This design was run with modified .lib files in place of the original ASAP7 PDK's. Gate delays, capacitances and power were changed (see the excerpt below), so these are not the results of the original ASAP7. The PDK's .lef, .gds and wire RC files are unchanged.

[src/rtl/div_unit_if.sv]
// Request/response bundle between the EXE stage and the divide unit.
// master drives operands and control; slave returns status and results.
interface div_unit_if;
    logic        div_start;
    logic        div_signed;
    logic [31:0] dividend;
    logic [31:0] divisor;
    logic        cancel;
    logic        busy;
    logic        done;
    logic [31:0] quotient;
    logic [31:0] remainder;

    modport master (
        output div_start, div_signed, dividend, divisor, cancel,
        input  busy, done, quotient, remainder
    );

    modport slave (
        input  div_start, div_signed, dividend, divisor, cancel,
        output busy, done, quotient, remainder
    );
endinterface

[src/rtl/div_unit.sv]
// Multi-cycle radix-2 restoring divider for DIV/DIVU.
// 32 iterations on magnitudes, sign fix-up applied when entering DONE.
module div_unit (
    input  logic       clk,
    input  logic       rst,
    div_unit_if.slave  bus
);
    typedef enum logic [1:0] {IDLE, CALC, DONE} state_t;

    state_t      state;
    state_t      state_nxt;
    logic        accept;
    logic [4:0]  count;
    logic [31:0] quo_r;
    logic [31:0] rem_r;
    logic [31:0] dvs_r;
    logic        neg_q;
    logic        neg_r;
    logic        dz;
    logic [31:0] a_mag;
    logic [31:0] b_mag;
    logic [32:0] shifted;
    logic [32:0] trial;
    logic        ge;
    logic [31:0] quo_nxt;
    logic [31:0] rem_nxt;
    logic [31:0] q_fin;
    logic [31:0] r_fin;

    assign accept = (state != CALC) & bus.div_start & ~bus.cancel;

    always_ff @(posedge clk) begin
        if (rst) state <= IDLE;
        else     state <= state_nxt;
    end

    always_comb begin
        state_nxt = state;
        bus.busy  = 1'b0;
        bus.done  = 1'b0;
        unique case (state)
            IDLE: if (accept) state_nxt = CALC;
            CALC: begin
                if (bus.cancel)        state_nxt = IDLE;
                else if (count == 5'd31) state_nxt = DONE;
            end
            DONE: state_nxt = accept ? CALC : IDLE;
            default: state_nxt = IDLE;
        endcase
        if (!rst) begin
            bus.busy = accept | (state == CALC);
            bus.done = (state == DONE);
        end
    end

    assign a_mag = (bus.div_signed & bus.dividend[31]) ? -bus.dividend : bus.dividend;
    assign b_mag = (bus.div_signed & bus.divisor[31])  ? -bus.divisor  : bus.divisor;

    // Partial remainder stays below the divisor, so a negative trial
    // always lands with bit 32 set and a positive one always below 2^32.
    assign shifted = {rem_r, quo_r[31]};
    assign trial   = shifted - {1'b0, dvs_r};
    assign ge      = ~trial[32];
    assign rem_nxt = ge ? trial[31:0] : shifted[31:0];
    assign quo_nxt = {quo_r[30:0], ge};

    assign q_fin = dz    ? 32'hFFFF_FFFF : (neg_q ? -quo_nxt : quo_nxt);
    assign r_fin = neg_r ? -rem_nxt : rem_nxt;

    always_ff @(posedge clk) begin
        if (rst) begin
            count         <= '0;
            quo_r         <= '0;
            rem_r         <= '0;
            dvs_r         <= '0;
            neg_q         <= 1'b0;
            neg_r         <= 1'b0;
            dz            <= 1'b0;
            bus.quotient  <= '0;
            bus.remainder <= '0;
        end else if (accept) begin
            count <= '0;
            quo_r <= a_mag;
            rem_r <= '0;
            dvs_r <= b_mag;
            neg_q <= bus.div_signed & (bus.dividend[31] ^ bus.divisor[31]);
            neg_r <= bus.div_signed & bus.dividend[31];
            dz    <= (bus.divisor == 32'd0);
        end else if (state == CALC && !bus.cancel) begin
            count <= count + 5'd1;
            quo_r <= quo_nxt;
            rem_r <= rem_nxt;
            if (count == 5'd31) begin
                bus.quotient  <= q_fin;
                bus.remainder <= r_fin;
            end
        end
    end
endmodule

[src/flat_wrapper.sv]
// flat-port wrapper written by rule: the top's interface ports become plain ports
module div_unit_flat 
  (clk, rst, bus_div_start, bus_div_signed, bus_dividend, bus_divisor, bus_cancel, bus_busy, bus_done, bus_quotient, bus_remainder);
  div_unit_if bus_i ();
  input  logic clk;
  input  logic rst;
  input wire logic [$bits(bus_i.div_start)-1:0] bus_div_start;
  input wire logic [$bits(bus_i.div_signed)-1:0] bus_div_signed;
  input wire logic [$bits(bus_i.dividend)-1:0] bus_dividend;
  input wire logic [$bits(bus_i.divisor)-1:0] bus_divisor;
  input wire logic [$bits(bus_i.cancel)-1:0] bus_cancel;
  output wire logic [$bits(bus_i.busy)-1:0] bus_busy;
  output wire logic [$bits(bus_i.done)-1:0] bus_done;
  output wire logic [$bits(bus_i.quotient)-1:0] bus_quotient;
  output wire logic [$bits(bus_i.remainder)-1:0] bus_remainder;
  assign bus_i.div_start = bus_div_start;
  assign bus_i.div_signed = bus_div_signed;
  assign bus_i.dividend = bus_dividend;
  assign bus_i.divisor = bus_divisor;
  assign bus_i.cancel = bus_cancel;
  assign bus_busy = bus_i.busy;
  assign bus_done = bus_i.done;
  assign bus_quotient = bus_i.quotient;
  assign bus_remainder = bus_i.remainder;
  div_unit u_core (.clk(clk), .rst(rst), .bus(bus_i));
endmodule
[config.mk]
export PLATFORM = asap7
export DESIGN_NAME = div_unit_flat
export DESIGN_NICKNAME = d
export VERILOG_FILES = /design/src/rtl/div_unit_if.sv /design/src/rtl/div_unit.sv /design/src/flat_wrapper.sv
export SDC_FILE = /design/constraint.sdc
export NUM_CORES = 1
export LEC_CHECK = 0
export BC_NLDM_LIB_FILES = /design/modified/asap7sc7p5t_AO_RVT_FF_nldm_211120.lib /design/modified/asap7sc7p5t_INVBUF_RVT_FF_nldm_220122.lib /design/modified/asap7sc7p5t_OA_RVT_FF_nldm_211120.lib /design/modified/asap7sc7p5t_SIMPLE_RVT_FF_nldm_211120.lib /design/modified/asap7sc7p5t_SEQ_RVT_FF_nldm_220123.lib
export CAP_MARGIN = 40
export CELL_PAD_IN_SITES_DETAIL_PLACEMENT = 0
export CELL_PAD_IN_SITES_GLOBAL_PLACEMENT = 1
export CORE_UTILIZATION = 45
export CORNER = BC
export CTS_CLUSTER_DIAMETER = 10
export DETAILED_ROUTE_END_ITERATION = 8
export DONT_BUFFER_PORTS = 1
export GPL_ROUTABILITY_DRIVEN = 0
export PLACE_DENSITY_LB_ADDON = 0.1
export SYNTH_ARGS = -nofsm -noshare
export SYNTH_HDL_FRONTEND = slang
export SYNTH_SLANG_ARGS = --single-unit
[constraint.sdc]
# times in ps, capacitances in fF
create_clock -name clk -period 1660 [get_ports clk]
set_input_delay 332 -clock clk [delete_from_list [all_inputs] [get_ports clk]]
set_output_delay 332 -clock clk [all_outputs]
set_load 2 [all_outputs]
[asap7_excerpts/config.mk]
# From asap7/config.mk (excerpt)
# A value set with ?= is a default, which the design's own settings replace.
export DONT_USE_CELLS          = *x1p*_ASAP7* *xp*_ASAP7*
export DONT_USE_CELLS          += SDF* ICG*
export IO_PLACER_H             ?= M4
export IO_PLACER_V             ?= M5
export MIN_ROUTING_LAYER       ?= M2
export MIN_CLK_ROUTING_LAYER   ?= M4
export MAX_ROUTING_LAYER       ?= M7
[asap7_excerpts/tech.lef]
# From asap7/lef/asap7_tech_1x_201209.lef (excerpt)
LAYER M1
  TYPE ROUTING ;
  DIRECTION VERTICAL ;
  PITCH 0.036 ;
  WIDTH 0.018 ;
END M1
LAYER M2
  TYPE ROUTING ;
  DIRECTION HORIZONTAL ;
  WIDTH 0.018 ;
  PITCH 0.045 0.036 ;
END M2
LAYER M3
  TYPE ROUTING ;
  DIRECTION VERTICAL ;
  PITCH 0.036 ;
  WIDTH 0.018 ;
END M3
LAYER M4
  TYPE ROUTING ;
  DIRECTION HORIZONTAL ;
  PITCH 0.048 ;
  WIDTH 0.024 ;
END M4
LAYER M5
  TYPE ROUTING ;
  DIRECTION VERTICAL ;
  PITCH 0.048 ;
  WIDTH 0.024 ;
END M5
LAYER M6
  TYPE ROUTING ;
  DIRECTION HORIZONTAL ;
  PITCH 0.064 ;
  WIDTH 0.032 ;
END M6
LAYER M7
  TYPE ROUTING ;
  DIRECTION VERTICAL ;
  PITCH 0.064 ;
  WIDTH 0.032 ;
  TYPE ROUTING ;
  DIRECTION VERTICAL ;
END M7
# From asap7/lef/asap7sc7p5t_28_R_1x_220121a.lef (excerpt)
SITE asap7sc7p5t
  CLASS CORE ;
  SIZE 0.054 BY 0.270 ;
END asap7sc7p5t
[asap7_excerpts/setRC.tcl]
# From asap7/setRC.tcl (excerpt)
# kohm/um and fF/um, for estimates until the routed wires are extracted.
set_layer_rc -layer M2 -resistance 4.62311E-02 -capacitance 1.84542E-01
set_layer_rc -layer M3 -resistance 3.63251E-02 -capacitance 1.53955E-01
set_layer_rc -layer M4 -resistance 2.03083E-02 -capacitance 1.89434E-01
set_layer_rc -layer M5 -resistance 1.93005E-02 -capacitance 1.71593E-01
set_layer_rc -layer M6 -resistance 1.18619E-02 -capacitance 1.76146E-01
set_layer_rc -layer M7 -resistance 1.25311E-02 -capacitance 1.47030E-01
set_wire_rc -signal -resistance 3.23151E-02 -capacitance 1.73323E-01
set_wire_rc -clock -resistance 5.13971E-02 -capacitance 1.44549E-01
[asap7_excerpts/modified/cells.lib]
/* Modified .lib (not the original ASAP7 values) */
/* An excerpt, not the whole library; the values are the modified ones that the flow read. Cells:
   for some kinds of gate, the type with the most total area after synthesis. Some cells of the
   worst setup path after layout are included. Some of that path's arcs have their delay table, with
   only the index points near the path's slews and loads. Of an arc's conditions, only those that
   set its delay on the path are kept. The other tables are samples, cut to their first index
   points. All files have the units and conditions of the first. Everything else is left out. */
/* /design/modified/asap7sc7p5t_AO_RVT_FF_nldm_211120.lib (modified) */
library (asap7sc7p5t_AO_RVT_FF_nldm_211120) {
  delay_model : table_lookup;
  capacitive_load_unit (1,ff);
  leakage_power_unit : "1pW";
  time_unit : "1ps";
  voltage_unit : "1V";
  nom_voltage : 0.77;
  lu_table_template (delay_template_7x7_x1) {
    variable_1 : input_net_transition;
    variable_2 : total_output_net_capacitance;
  }
  cell (AO21x1_ASAP7_75t_R) {
    area : 0.08748;
    leakage_power () {
      value : 45.9285;
    }
    pin (Y) {
      direction : output;
      function : "(A1 * A2) + (B)";
      max_capacitance : 46.08;
    }
    pin (A1) {
      direction : input;
      capacitance : 0.632408;
    }
    pin (A2) {
      direction : input;
      capacitance : 0.646856;
    }
    pin (B) {
      direction : input;
      capacitance : 0.647152;
    }
  }
  cell (AO32x1_ASAP7_75t_R) {
    area : 0.11664;
    pin (Y) {
      direction : output;
      function : "(A1 * A2 * A3) + (B1 * B2)";
      max_capacitance : 46.08;
      timing () {
        related_pin : "B1";
        timing_sense : positive_unate;
        timing_type : combinational;
        when : "(A1 * A2 * !A3 * B2)";
        cell_rise (delay_template_7x7_x1) {
          index_1 ("20, 40");
          index_2 ("0.72, 1.44");
          values ( \
            "32.7469, 37.067", \
            "39.1365, 43.5586" \
          );
        }
      }
    }
    pin (A1) {
      direction : input;
      capacitance : 0.567052;
    }
    pin (A2) {
      direction : input;
      capacitance : 0.479132;
    }
    pin (A3) {
      direction : input;
      capacitance : 0.527797;
    }
    pin (B1) {
      direction : input;
      capacitance : 0.495627;
    }
    pin (B2) {
      direction : input;
      capacitance : 0.451951;
    }
  }
}
/* /design/modified/asap7sc7p5t_INVBUF_RVT_FF_nldm_220122.lib (modified) */
library (asap7sc7p5t_INVBUF_RVT_FF_nldm_211120) {
  lu_table_template (delay_template_7x7_x1) {
    variable_1 : input_net_transition;
    variable_2 : total_output_net_capacitance;
  }
  cell (BUFx2_ASAP7_75t_R) {
    area : 0.0729;
    leakage_power () {
      value : 79.1505;
    }
    pin (Y) {
      direction : output;
      function : "A";
      max_capacitance : 92.16;
      timing () {
        related_pin : "A";
        timing_sense : positive_unate;
        timing_type : combinational;
        cell_rise (delay_template_7x7_x1) {
          index_1 ("5, 10");
          index_2 ("1.44, 2.88, 5.76");
          values ( \
            "21.5594, 25.4449, 32.3348", \
            "24.15, 28.0256, 34.9196" \
          );
        }
      }
    }
    pin (A) {
      direction : input;
      capacitance : 0.623205;
    }
  }
  cell (INVx1_ASAP7_75t_R) {
    area : 0.04374;
    leakage_power () {
      value : 35.5517;
    }
    pin (Y) {
      direction : output;
      function : "!A";
      max_capacitance : 46.08;
      timing () {
        related_pin : "A";
        timing_sense : negative_unate;
        timing_type : combinational;
        cell_rise (delay_template_7x7_x1) {
          index_1 ("5, 10, 20");
          index_2 ("0.72, 1.44");
          values ( \
            "7.36173, 10.1609", \
            "9.45669, 12.5445", \
            "12.4215, 16.5231" \
          );
        }
      }
    }
    pin (A) {
      direction : input;
      capacitance : 0.656367;
    }
  }
}
/* /design/modified/asap7sc7p5t_OA_RVT_FF_nldm_211120.lib (modified) */
library (asap7sc7p5t_OA_RVT_FF_nldm_211120) {
  lu_table_template (delay_template_7x7_x1) {
    variable_1 : input_net_transition;
    variable_2 : total_output_net_capacitance;
  }
  power_lut_template (power_template_7x7_x1) {
    variable_1 : input_transition_time;
    variable_2 : total_output_net_capacitance;
  }
  cell (OA211x2_ASAP7_75t_R) {
    area : 0.11664;
    leakage_power () {
      value : 60.4285;
    }
    pin (Y) {
      direction : output;
      function : "(A1 * B * C) + (A2 * B * C)";
      max_capacitance : 92.16;
      internal_power () {
        related_pin : "C";
        when : "(!A1 * A2 * B)";
        rise_power (power_template_7x7_x1) {
          index_1 ("5, 10");
          index_2 ("1.44, 2.88, 5.76");
          values ( \
            "0.278152, 0.285423, 0.296615", \
            "0.275572, 0.282598, 0.293886" \
          );
        }
      }
    }
    pin (A1) {
      direction : input;
      capacitance : 0.687281;
    }
    pin (A2) {
      direction : input;
      capacitance : 0.724432;
    }
    pin (B) {
      direction : input;
      capacitance : 0.555012;
    }
    pin (C) {
      direction : input;
      capacitance : 0.568021;
    }
  }
  cell (OAI21x1_ASAP7_75t_R) {
    area : 0.11664;
    pin (Y) {
      direction : output;
      function : "(!A1 * !A2) + (!B)";
      max_capacitance : 46.08;
      timing () {
        related_pin : "B";
        timing_sense : negative_unate;
        timing_type : combinational;
        when : "(!A1 * A2)";
        cell_rise (delay_template_7x7_x1) {
          index_1 ("40, 80, 160");
          index_2 ("0.72, 1.44");
          values ( \
            "14.2122, 17.6937", \
            "19.0192, 23.5922", \
            "25.8038, 31.8129" \
          );
        }
      }
    }
    pin (A1) {
      direction : input;
      capacitance : 1.5738;
    }
    pin (A2) {
      direction : input;
      capacitance : 1.37023;
    }
    pin (B) {
      direction : input;
      capacitance : 1.75119;
    }
  }
}
/* /design/modified/asap7sc7p5t_SIMPLE_RVT_FF_nldm_211120.lib (modified) */
library (asap7sc7p5t_SIMPLE_RVT_FF_nldm_250407) {
  lu_table_template (delay_template_7x7) {
    variable_1 : input_net_transition;
    variable_2 : total_output_net_capacitance;
  }
  power_lut_template (power_template_7x7) {
    variable_1 : input_transition_time;
    variable_2 : total_output_net_capacitance;
  }
  cell (AND2x2_ASAP7_75t_R) {
    area : 0.08748;
    cell_leakage_power : 49.3503;
    leakage_power () {
      value : 49.3503;
    }
    pin (Y) {
      direction : output;
      function : "(A * B)";
      max_capacitance : 92.16;
      timing () {
        related_pin : "A";
        timing_sense : positive_unate;
        timing_type : combinational;
        cell_rise (delay_template_7x7) {
          index_1 ("5, 10");
          index_2 ("1.44, 2.88, 5.76");
          values ( \
            "16.419, 19.2304, 24.0801", \
            "17.5149, 20.3236, 25.167" \
          );
        }
      }
    }
    pin (A) {
      direction : input;
      capacitance : 0.678632;
    }
    pin (B) {
      direction : input;
      capacitance : 0.692413;
    }
  }
  cell (MAJx2_ASAP7_75t_R) {
    area : 0.13122;
    cell_leakage_power : 88.6966;
    leakage_power () {
      value : 88.6966;
    }
    pin (Y) {
      direction : output;
      function : "(A * B) + (A * C) + (B * C)";
      max_capacitance : 92.16;
      timing () {
        related_pin : "A";
        timing_sense : positive_unate;
        timing_type : combinational;
        cell_rise (delay_template_7x7) {
          index_1 ("5, 10");
          index_2 ("1.44, 2.88, 5.76");
          values ( \
            "31.3146, 36.1594, 44.4475", \
            "34.0362, 38.8736, 47.1414" \
          );
        }
      }
    }
    pin (A) {
      direction : input;
      capacitance : 0.600681;
    }
    pin (B) {
      direction : input;
      capacitance : 1.13814;
    }
    pin (C) {
      direction : input;
      capacitance : 0.980125;
    }
  }
  cell (NAND2x1_ASAP7_75t_R) {
    area : 0.08748;
    cell_leakage_power : 67.9112;
    leakage_power () {
      value : 67.9112;
    }
    pin (Y) {
      direction : output;
      function : "(!A) + (!B)";
      max_capacitance : 46.08;
      timing () {
        related_pin : "A";
        timing_sense : negative_unate;
        timing_type : combinational;
        cell_rise (delay_template_7x7) {
          index_1 ("5, 10, 20");
          index_2 ("0.72, 1.44");
          values ( \
            "12.8732, 16.197", \
            "15.594, 18.9376", \
            "20.4085, 24.3869" \
          );
        }
      }
    }
    pin (A) {
      direction : input;
      capacitance : 1.14372;
    }
    pin (B) {
      direction : input;
      capacitance : 1.14538;
    }
  }
  cell (NOR2x1_ASAP7_75t_R) {
    area : 0.08748;
    cell_leakage_power : 29.8174;
    leakage_power () {
      value : 29.8174;
    }
    pin (Y) {
      direction : output;
      function : "(!A * !B)";
      max_capacitance : 46.08;
      timing () {
        related_pin : "A";
        timing_sense : negative_unate;
        timing_type : combinational;
        cell_rise (delay_template_7x7) {
          index_1 ("5, 10, 20");
          index_2 ("0.72, 1.44");
          values ( \
            "7.41358, 9.47765", \
            "8.74522, 10.8752", \
            "10.4608, 13.0003" \
          );
        }
      }
    }
    pin (A) {
      direction : input;
      capacitance : 1.08944;
    }
    pin (B) {
      direction : input;
      capacitance : 1.10419;
    }
  }
  cell (OR2x2_ASAP7_75t_R) {
    area : 0.08748;
    pin (Y) {
      direction : output;
      function : "(A) + (B)";
      max_capacitance : 92.16;
      timing () {
        related_pin : "B";
        timing_sense : positive_unate;
        timing_type : combinational;
        cell_fall (delay_template_7x7) {
          index_1 ("20, 40, 80");
          index_2 ("1.44, 2.88");
          values ( \
            "41.0749, 45.9019", \
            "50.2045, 55.2075", \
            "62.8078, 68.0623" \
          );
        }
      }
    }
    pin (A) {
      direction : input;
      capacitance : 0.671719;
    }
    pin (B) {
      direction : input;
      capacitance : 0.669289;
    }
  }
  cell (OR3x1_ASAP7_75t_R) {
    area : 0.08748;
    cell_leakage_power : 48.0524;
    leakage_power () {
      value : 48.0524;
    }
    pin (Y) {
      direction : output;
      function : "(A) + (B) + (C)";
      max_capacitance : 46.08;
      timing () {
        related_pin : "B";
        timing_sense : positive_unate;
        timing_type : combinational;
        cell_fall (delay_template_7x7) {
          index_1 ("20, 40");
          index_2 ("1.44, 2.88, 5.76");
          values ( \
            "49.5604, 57.9995, 72.6446", \
            "56.6821, 65.3976, 80.3076" \
          );
        }
      }
      timing () {
        related_pin : "C";
        timing_sense : positive_unate;
        timing_type : combinational;
        cell_fall (delay_template_7x7) {
          index_1 ("20, 40, 80, 160");
          index_2 ("1.44, 2.88, 5.76");
          values ( \
            "49.2812, 57.7164, 72.3543", \
            "54.4993, 63.178, 78.0229", \
            "62.5983, 71.5326, 86.6983", \
            "76.2306, 85.6031, 101.171" \
          );
        }
      }
    }
    pin (A) {
      direction : input;
      capacitance : 0.764823;
    }
    pin (B) {
      direction : input;
      capacitance : 0.717429;
    }
    pin (C) {
      direction : input;
      capacitance : 0.756134;
    }
  }
  cell (OR4x1_ASAP7_75t_R) {
    area : 0.10206;
    pin (Y) {
      direction : output;
      function : "(A) + (B) + (C) + (D)";
      max_capacitance : 46.08;
      timing () {
        related_pin : "D";
        timing_sense : positive_unate;
        timing_type : combinational;
        cell_fall (delay_template_7x7) {
          index_1 ("40, 80");
          index_2 ("1.44, 2.88, 5.76");
          values ( \
            "65.5378, 74.9816, 90.7741", \
            "72.4369, 82.1165, 98.25" \
          );
        }
      }
    }
    pin (A) {
      direction : input;
      capacitance : 0.768608;
    }
    pin (B) {
      direction : input;
      capacitance : 0.717965;
    }
    pin (C) {
      direction : input;
      capacitance : 0.716431;
    }
    pin (D) {
      direction : input;
      capacitance : 0.737618;
    }
  }
  cell (OR5x1_ASAP7_75t_R) {
    area : 0.11664;
    pin (Y) {
      direction : output;
      function : "(A) + (B) + (C) + (D) + (E)";
      max_capacitance : 46.08;
      timing () {
        related_pin : "E";
        timing_sense : positive_unate;
        timing_type : combinational;
        cell_fall (delay_template_7x7) {
          index_1 ("5, 10, 20, 40, 80");
          index_2 ("2.88, 5.76");
          values ( \
            "78.8733, 95.7051", \
            "80.5337, 97.3528", \
            "83.4041, 100.198", \
            "88.1518, 105.008", \
            "94.6157, 111.712" \
          );
        }
      }
    }
    pin (A) {
      direction : input;
      capacitance : 0.663788;
    }
    pin (B) {
      direction : input;
      capacitance : 0.611299;
    }
    pin (C) {
      direction : input;
      capacitance : 0.608955;
    }
    pin (D) {
      direction : input;
      capacitance : 0.60943;
    }
    pin (E) {
      direction : input;
      capacitance : 0.657129;
    }
  }
  cell (XNOR2x2_ASAP7_75t_R) {
    area : 0.16038;
    cell_leakage_power : 125.036;
    leakage_power () {
      value : 125.036;
    }
    pin (Y) {
      direction : output;
      function : "(A * B) + (!A * !B)";
      max_capacitance : 92.16;
      timing () {
        related_pin : "A";
        timing_sense : non_unate;
        timing_type : combinational;
        cell_rise (delay_template_7x7) {
          index_1 ("5, 10");
          index_2 ("1.44, 2.88");
          values ( \
            "24.4677, 27.1432", \
            "25.831, 28.5129" \
          );
        }
      }
      internal_power () {
        related_pin : "B";
        rise_power (power_template_7x7) {
          index_1 ("5, 10");
          index_2 ("1.44, 2.88, 5.76");
          values ( \
            "1.56314, 1.58781, 1.60874", \
            "1.5482, 1.5714, 1.59361" \
          );
        }
      }
    }
    pin (A) {
      direction : input;
      capacitance : 1.32033;
    }
    pin (B) {
      direction : input;
      capacitance : 1.23749;
    }
  }
}
/* /design/modified/asap7sc7p5t_SEQ_RVT_FF_nldm_220123.lib (modified) */
library (asap7sc7p5t_SEQ_RVT_FF_nldm_220123) {
  lu_table_template (delay_template_7x7) {
    variable_1 : input_net_transition;
    variable_2 : total_output_net_capacitance;
  }
  power_lut_template (passive_power_template_7x1) {
    variable_1 : input_transition_time;
  }
  cell (DFFHQNx1_ASAP7_75t_R) {
    area : 0.2916;
    leakage_power () {
      value : 75.349;
    }
    pin (QN) {
      direction : output;
      function : "IQN";
      max_capacitance : 46.08;
      timing () {
        related_pin : "CLK";
        timing_sense : non_unate;
        timing_type : rising_edge;
        cell_rise (delay_template_7x7) {
          index_1 ("5, 10");
          index_2 ("0.72, 1.44");
          values ( \
            "39.8308, 43.7617", \
            "41.6868, 45.5708" \
          );
        }
      }
    }
    pin (CLK) {
      direction : input;
      capacitance : 0.53245;
      internal_power () {
        when : "(!D * !QN)";
        fall_power (passive_power_template_7x1) {
          index_1 ("5, 10");
          values ( \
            "1.1387, 1.12951" \
          );
        }
      }
    }
    pin (D) {
      direction : input;
      capacitance : 0.633777;
    }
    ff (IQN,IQNN) {
      clocked_on : "CLK";
      next_state : "!D";
    }
  }
}
# results with the modified .lib
* Cells and area after synthesis, for the excerpt's cell types
Instances and area:
- DFFHQNx1 | number 170, area 49.572 um^2
- XNOR2x2 | number 142, area 22.774 um^2
- OA211x2 | number 146, area 17.029 um^2
- NAND2x1 | number 150, area 13.122 um^2
- AND2x2 | number 100, area 8.748 um^2
- BUFx2 | number 114, area 8.311 um^2
- AO21x1 | number 92, area 8.048 um^2
- INVx1 | number 160, area 6.998 um^2
- OR3x1 | number 58, area 5.074 um^2
- OAI21x1 | number 38, area 4.432 um^2
- OR2x2 | number 49, area 4.287 um^2
- NOR2x1 | number 43, area 3.762 um^2
- MAJx2 | number 17, area 2.231 um^2
- OR4x1 | number 20, area 2.041 um^2
- OR5x1 | number 13, area 1.516 um^2
- AO32x1 | number 6, area 0.700 um^2
- other types (18) | number 360, area 45.723 um^2
- all cells | number 1678, area 204.368 um^2

* Cell delays on the worst setup path of the routed design
Extracted parasitics: loads include the wires, and delays are computed at the effective capacitance, not at the whole load.
Launch: path type input -> register, input arrival 332.0 ps
Arcs:
- OR5x1 | arc E->Y, edges fall->fall, wire delay to the input 0.1 ps, slew at the input 0.4 ps, fanout 4, load capacitance 3.79 fF, arc delay 82.5 ps, arrival at the output 414.6 ps
- OR4x1 | arc D->Y, edges fall->fall, wire delay to the input 0.3 ps, slew at the input 55.4 ps, fanout 5, load capacitance 4.71 fF, arc delay 87.5 ps, arrival at the output 502.4 ps
- OR5x1 | arc E->Y, edges fall->fall, wire delay to the input 0.6 ps, slew at the input 62.7 ps, fanout 4, load capacitance 3.86 fF, arc delay 97.5 ps, arrival at the output 600.5 ps
- OR3x1 | arc C->Y, edges fall->fall, wire delay to the input 0.3 ps, slew at the input 57.0 ps, fanout 3, load capacitance 2.93 fF, arc delay 66.9 ps, arrival at the output 667.7 ps
- OR3x1 | arc C->Y, edges fall->fall, wire delay to the input 0.2 ps, slew at the input 40.4 ps, fanout 4, load capacitance 3.79 fF, arc delay 67.8 ps, arrival at the output 735.7 ps
- OR5x1 | arc E->Y, edges fall->fall, wire delay to the input 0.3 ps, slew at the input 48.8 ps, fanout 4, load capacitance 3.21 fF, arc delay 91.4 ps, arrival at the output 827.4 ps
- OR5x1 | arc E->Y, edges fall->fall, wire delay to the input 0.3 ps, slew at the input 49.6 ps, fanout 4, load capacitance 3.26 fF, arc delay 91.8 ps, arrival at the output 919.5 ps
- OR4x1 | arc D->Y, edges fall->fall, wire delay to the input 0.1 ps, slew at the input 50.2 ps, fanout 2, load capacitance 1.52 fF, arc delay 67.8 ps, arrival at the output 987.4 ps
- OR2x2 | arc B->Y, edges fall->fall, wire delay to the input 0.1 ps, slew at the input 29.0 ps, fanout 3, load capacitance 2.85 fF, arc delay 49.9 ps, arrival at the output 1037.4 ps
- OR3x1 | arc C->Y, edges fall->fall, wire delay to the input 0.2 ps, slew at the input 23.9 ps, fanout 2, load capacitance 2.16 fF, arc delay 54.4 ps, arrival at the output 1092.0 ps
- OR3x1 | arc B->Y, edges fall->fall, wire delay to the input 0.2 ps, slew at the input 32.0 ps, fanout 2, load capacitance 3.21 fF, arc delay 64.1 ps, arrival at the output 1156.3 ps
- OAI21x1 | arc B->Y, edges fall->rise, wire delay to the input 0.1 ps, slew at the input 44.0 ps, fanout 1, load capacitance 0.61 fF, arc delay 14.2 ps, arrival at the output 1170.6 ps
- AO32x1 | arc B1->Y, edges rise->rise, wire delay to the input 0.0 ps, slew at the input 28.7 ps, fanout 1, load capacitance 0.75 fF, arc delay 35.7 ps, arrival at the output 1206.3 ps
End of the path: arrival time 1206.4 ps, data required time 1748.1 ps, path slack 541.7 ps

# results with the modified .lib
==> results_tabular.tex <==
\begin{tabular}{lr}
\hline
Metric & Value \\
\hline
\multicolumn{2}{l}{\textbf{Finish}} \\
Share of final-layout standard cells stronger than drive strength 1 & 0.398 \\
Ant diodes & 0 \\
Fillers & 2382 \\
Synthesis-to-finish area growth & 2.78\% \\
Leading cell type in the layout, fill and taps excluded & DFFHQNx1\_ASAP7\_75t\_R \\
Post-route non-filler standard cell count & 1762 \\
Multi-input logic area & 140 um\^{}2 \\
Storage element area & 49.6 um\^{}2 \\
Number of nets in the finished design & 1664 \\
Most used cells in the layout excluding fill and tap cells & DFFHQNx1\_ASAP7\_75t\_R, INVx1\_ASAP7\_75t\_R, NAND2x1\_ASAP7\_75t\_R, OA211x2\_ASAP7\_75t\_R, XNOR2x2\_ASAP7\_75t\_R \\
\multicolumn{2}{l}{\textbf{Die}} \\
DIE AREA & 543 um\^{}2 \\
Die X-Extent & 23.3 um \\
Floorplan core area & 448 um\^{}2 \\
Vertical die dimension & 23.3 um \\
Initial core utilization & 0.456 \\
IO Count & 135 \\
Number of core rows & 78 \\
\multicolumn{2}{l}{\textbf{STA}} \\
Post-layout min period & 1118 ps \\
\# setup viols final & 0 \\
Hold\_ws & 58.3 ps \\
Final setup skew & 9.44 ps \\
Total count of max-transition violations in the final report & 0 \\
Max-slew headroom & 0.177 \\
Max Freq & 894 MHz \\
RSZ-0062 raised after global routing & no \\
Crit path setup slack, layout & 542 ps \\
Hold violation total from the final report & 0 \\
Setup TNS after final layout & 0 ps \\
Final period utilization & 0.674 \\
Worst-margin pin slew & 263 ps \\
\multicolumn{2}{l}{\textbf{Yosys}} \\
Post-Synthesis Mean Instance Area & 0.122 um\^{}2 \\
Async set-or-reset flop fraction in the synthesized netlist & 0 \\
Synth top area share & 0.243 \\
Synth warn & 1 \\
Sequential fraction of the synthesis area & 0.243 \\
Largest area contributor in the netlist & DFFHQNx1\_ASAP7\_75t\_R \\
Count of cell types in the netlist & 34 \\
Ranking of synthesized cells by area & DFFHQNx1\_ASAP7\_75t\_R, XNOR2x2\_ASAP7\_75t\_R, OA211x2\_ASAP7\_75t\_R, NAND2x1\_ASAP7\_75t\_R, AND2x2\_ASAP7\_75t\_R \\
Number of flip-flops and latches in the synthesized netlist & 170 \\
Dominant synthesized flop cell & DFFHQNx1\_ASAP7\_75t\_R \\
Post-Syn Instances & 1678 \\
Synthesized netlist net count & 1748 \\
Cell area after technology mapping & 204 um\^{}2 \\
\multicolumn{2}{l}{\textbf{CTS}} \\
Number of buffers added to fix hold violations after cts & 0 \\
CTS HTree Levels & 4 \\
Clock latency of the later-clocked register in the worst-skew pair & 113 ps \\
\# resized after CTS & 0 \\
Number of setup buffers added after CTS & 0 \\
Inserted Clock Buffers & 17 \\
Worst-path clk slew & 19 ps \\
TritonCTS clock tree & done \\
Clock root buffer & BUFx8\_ASAP7\_75t\_R \\
Sink count of the clock tree & 170 \\
CTS max path bufs & 2 \\
\multicolumn{2}{l}{\textbf{Worst hold path}} \\
Hold path startpoint & u\_core.bus.quotient[22] \\
Sink of the worst hold path & u\_core.bus.quotient[22] \\
Worst hold-check path type & reg -> reg \\
Worst hold path stage count & 1 \\
\multicolumn{2}{l}{\textbf{GRT}} \\
Leftover overflow at the end of global routing & 0 \\
Wire length of the first global-routing pass & 7.27 mm \\
Via count of the first global-routing pass & 12600 \\
Largest net degree at the start of global routing & 86 \\
GRT Resource Usage Total & 0.109 \\
\multicolumn{2}{l}{\textbf{Place}} \\
Input/output buffers & 0 \\
DP Worst Slack & 437 ps \\
Number of cells after detailed placement & 1730 \\
Detailed-placement wirelength estimate & 3.81 mm \\
\multicolumn{2}{l}{\textbf{Detailed routing}} \\
Via density & 8.36 \\
Starting DRC count in detailed routing & 490 \\
Drt total wl & 4.94 mm \\
Wire length per cell & 2.80 um \\
DRC errors left & 0 \\
Final antenna-violating net count & 0 \\
Total via count after detailed routing & 14700 \\
First-pass DRT Iterations & 4 \\
\multicolumn{2}{l}{\textbf{Power and ir drop}} \\
PwrDens & 3800 nW/um\^{}2 \\
Overall power consumption & 0.000798 W \\
Pleak & 98.9 nW \\
Max IR drop VDD & 2300 uV \\
\multicolumn{2}{l}{\textbf{Setup path}} \\
Worst reg2reg setup slack & 755 ps \\
Kind of critical path & in -> reg \\
Critical path endpoint category & flip-flop \\
Worst path required time & 1748 ps \\
Crit start category & input pin \\
Register-to-Register Path Depth & 16 \\
Data arrival time of the worst path & 1206 ps \\
Reg-to-Reg End & u\_core.bus.remainder[29] \\
Crit Reg-Reg Startpoint & u\_core.dvs\_r[0] \\
Crit Path Max Fanout & 5 \\
\multicolumn{2}{l}{\textbf{Job}} \\
Number of maximum-capacitance constraint violations & 0 \\
\multicolumn{2}{l}{\textbf{Outcome}} \\
Status & completed \\
\hline
\end{tabular}
==> per-layer routing <==
metal / wire length (um) / up-vias / global-route usage
M7: 0 / - / 0
M6: 0 / 0 / 0
M5: 158 / 0 / 0.0317
M4: 419 / 111 / 0.0374
M3: 1930 / 714 / 0.171
M2: 2430 / 8167 / 0.300
M1: - / 5730 / -
==> worst max path at each step <==
stage / depth (start not counted) / start / slack [ps] / to
after floorplan: 13 / bus_divisor[4] / 471 / u_core.dvs_r[31]
after global placement: 13 / bus_divisor[4] / 437 / u_core.dvs_r[31]
after detailed placement: 13 / bus_divisor[4] / 437 / u_core.dvs_r[31]
after CTS: 13 / bus_divisor[4] / 547 / u_core.dvs_r[31]
after global routing: 13 / bus_divisor[4] / 526 / u_core.dvs_r[31]
final: 13 / bus_divisor[4] / 542 / u_core.dvs_r[31]
==> power breakdown <==
| part | switching [W] | internal [W] |
|---|---|---|
| registers | 0.0000104 | 0.000250 |
| logic | 0.000117 | 0.000148 |
| clock network | 0.0000754 | 0.000198 |
==> cell type report <==
class,count,area share
multi-input cells,1233,0.664
flip-flops and latches,170,0.236
inverters,160,0.0334
clock buffers,23,0.0305
well taps,156,0.0217
repair buffers,12,0.00777
clock inverters,8,0.00632
==> Yosys cell counts (7+ instances only) <==
cell type / n
AND2x2_ASAP7_75t_R: 100
AND3x1_ASAP7_75t_R: 59
AND4x1_ASAP7_75t_R: 49
AND5x1_ASAP7_75t_R: 10
AO211x2_ASAP7_75t_R: 7
AO21x1_ASAP7_75t_R: 92
AO221x1_ASAP7_75t_R: 41
AO22x1_ASAP7_75t_R: 9
AO31x2_ASAP7_75t_R: 11
AOI211x1_ASAP7_75t_R: 12
AOI21x1_ASAP7_75t_R: 15
BUFx2_ASAP7_75t_R: 114
DFFHQNx1_ASAP7_75t_R: 170
INVx1_ASAP7_75t_R: 160
MAJx2_ASAP7_75t_R: 17
NAND2x1_ASAP7_75t_R: 150
NOR2x1_ASAP7_75t_R: 43
NOR3x1_ASAP7_75t_R: 13
OA211x2_ASAP7_75t_R: 146
OA21x2_ASAP7_75t_R: 84
OAI21x1_ASAP7_75t_R: 38
OR2x2_ASAP7_75t_R: 49
OR3x1_ASAP7_75t_R: 58
OR4x1_ASAP7_75t_R: 20
OR5x1_ASAP7_75t_R: 13
XNOR2x2_ASAP7_75t_R: 142
XOR2x2_ASAP7_75t_R: 30
==> logic make-up after synthesis <==
kind of cell    after synthesis  synth area share
xor+xnor                    172             0.135
compound gates              473             0.276
fa+ha+maj                    18            0.0119
flops                       170             0.243
simple gates                570             0.259
buf+inv                     275            0.0753
==> per-stage QoR <==
| stage | area [um^2] | util |
|---|---|---|
| 2_1_floorplan | 204 | - |
| 3_3_place_gp | 202 | 0.450 |
| 3_5_place_dp | 202 | 0.451 |
| 4_1_cts | 210 | 0.468 |
| 5_1_grt | 210 | 0.469 |
| 6_report | 210 | 0.469 |
==> sequential cells by signal, indices dropped and copies added, names as in the netlist <==
signal	cells
u_core.quo_r	32
u_core.count	5
u_core.neg_r	1
u_core.dz	1
u_core.state	2
u_core.bus.quotient	32
u_core.dvs_r	32
u_core.bus.remainder	32
u_core.neg_q	1
u_core.rem_r	32
==> critical path, stage by stage <==
cell                 delay [ps]
OR5x1_ASAP7_75t_R            83
OR4x1_ASAP7_75t_R            88
OR5x1_ASAP7_75t_R            97
OR3x1_ASAP7_75t_R            67
OR3x1_ASAP7_75t_R            68
OR5x1_ASAP7_75t_R            91
OR5x1_ASAP7_75t_R            92
OR4x1_ASAP7_75t_R            68
OR2x2_ASAP7_75t_R            50
OR3x1_ASAP7_75t_R            54
OR3x1_ASAP7_75t_R            64
OAI21x1_ASAP7_75t_R          14
AO32x1_ASAP7_75t_R           36
(Power assumes the default switching activity.)
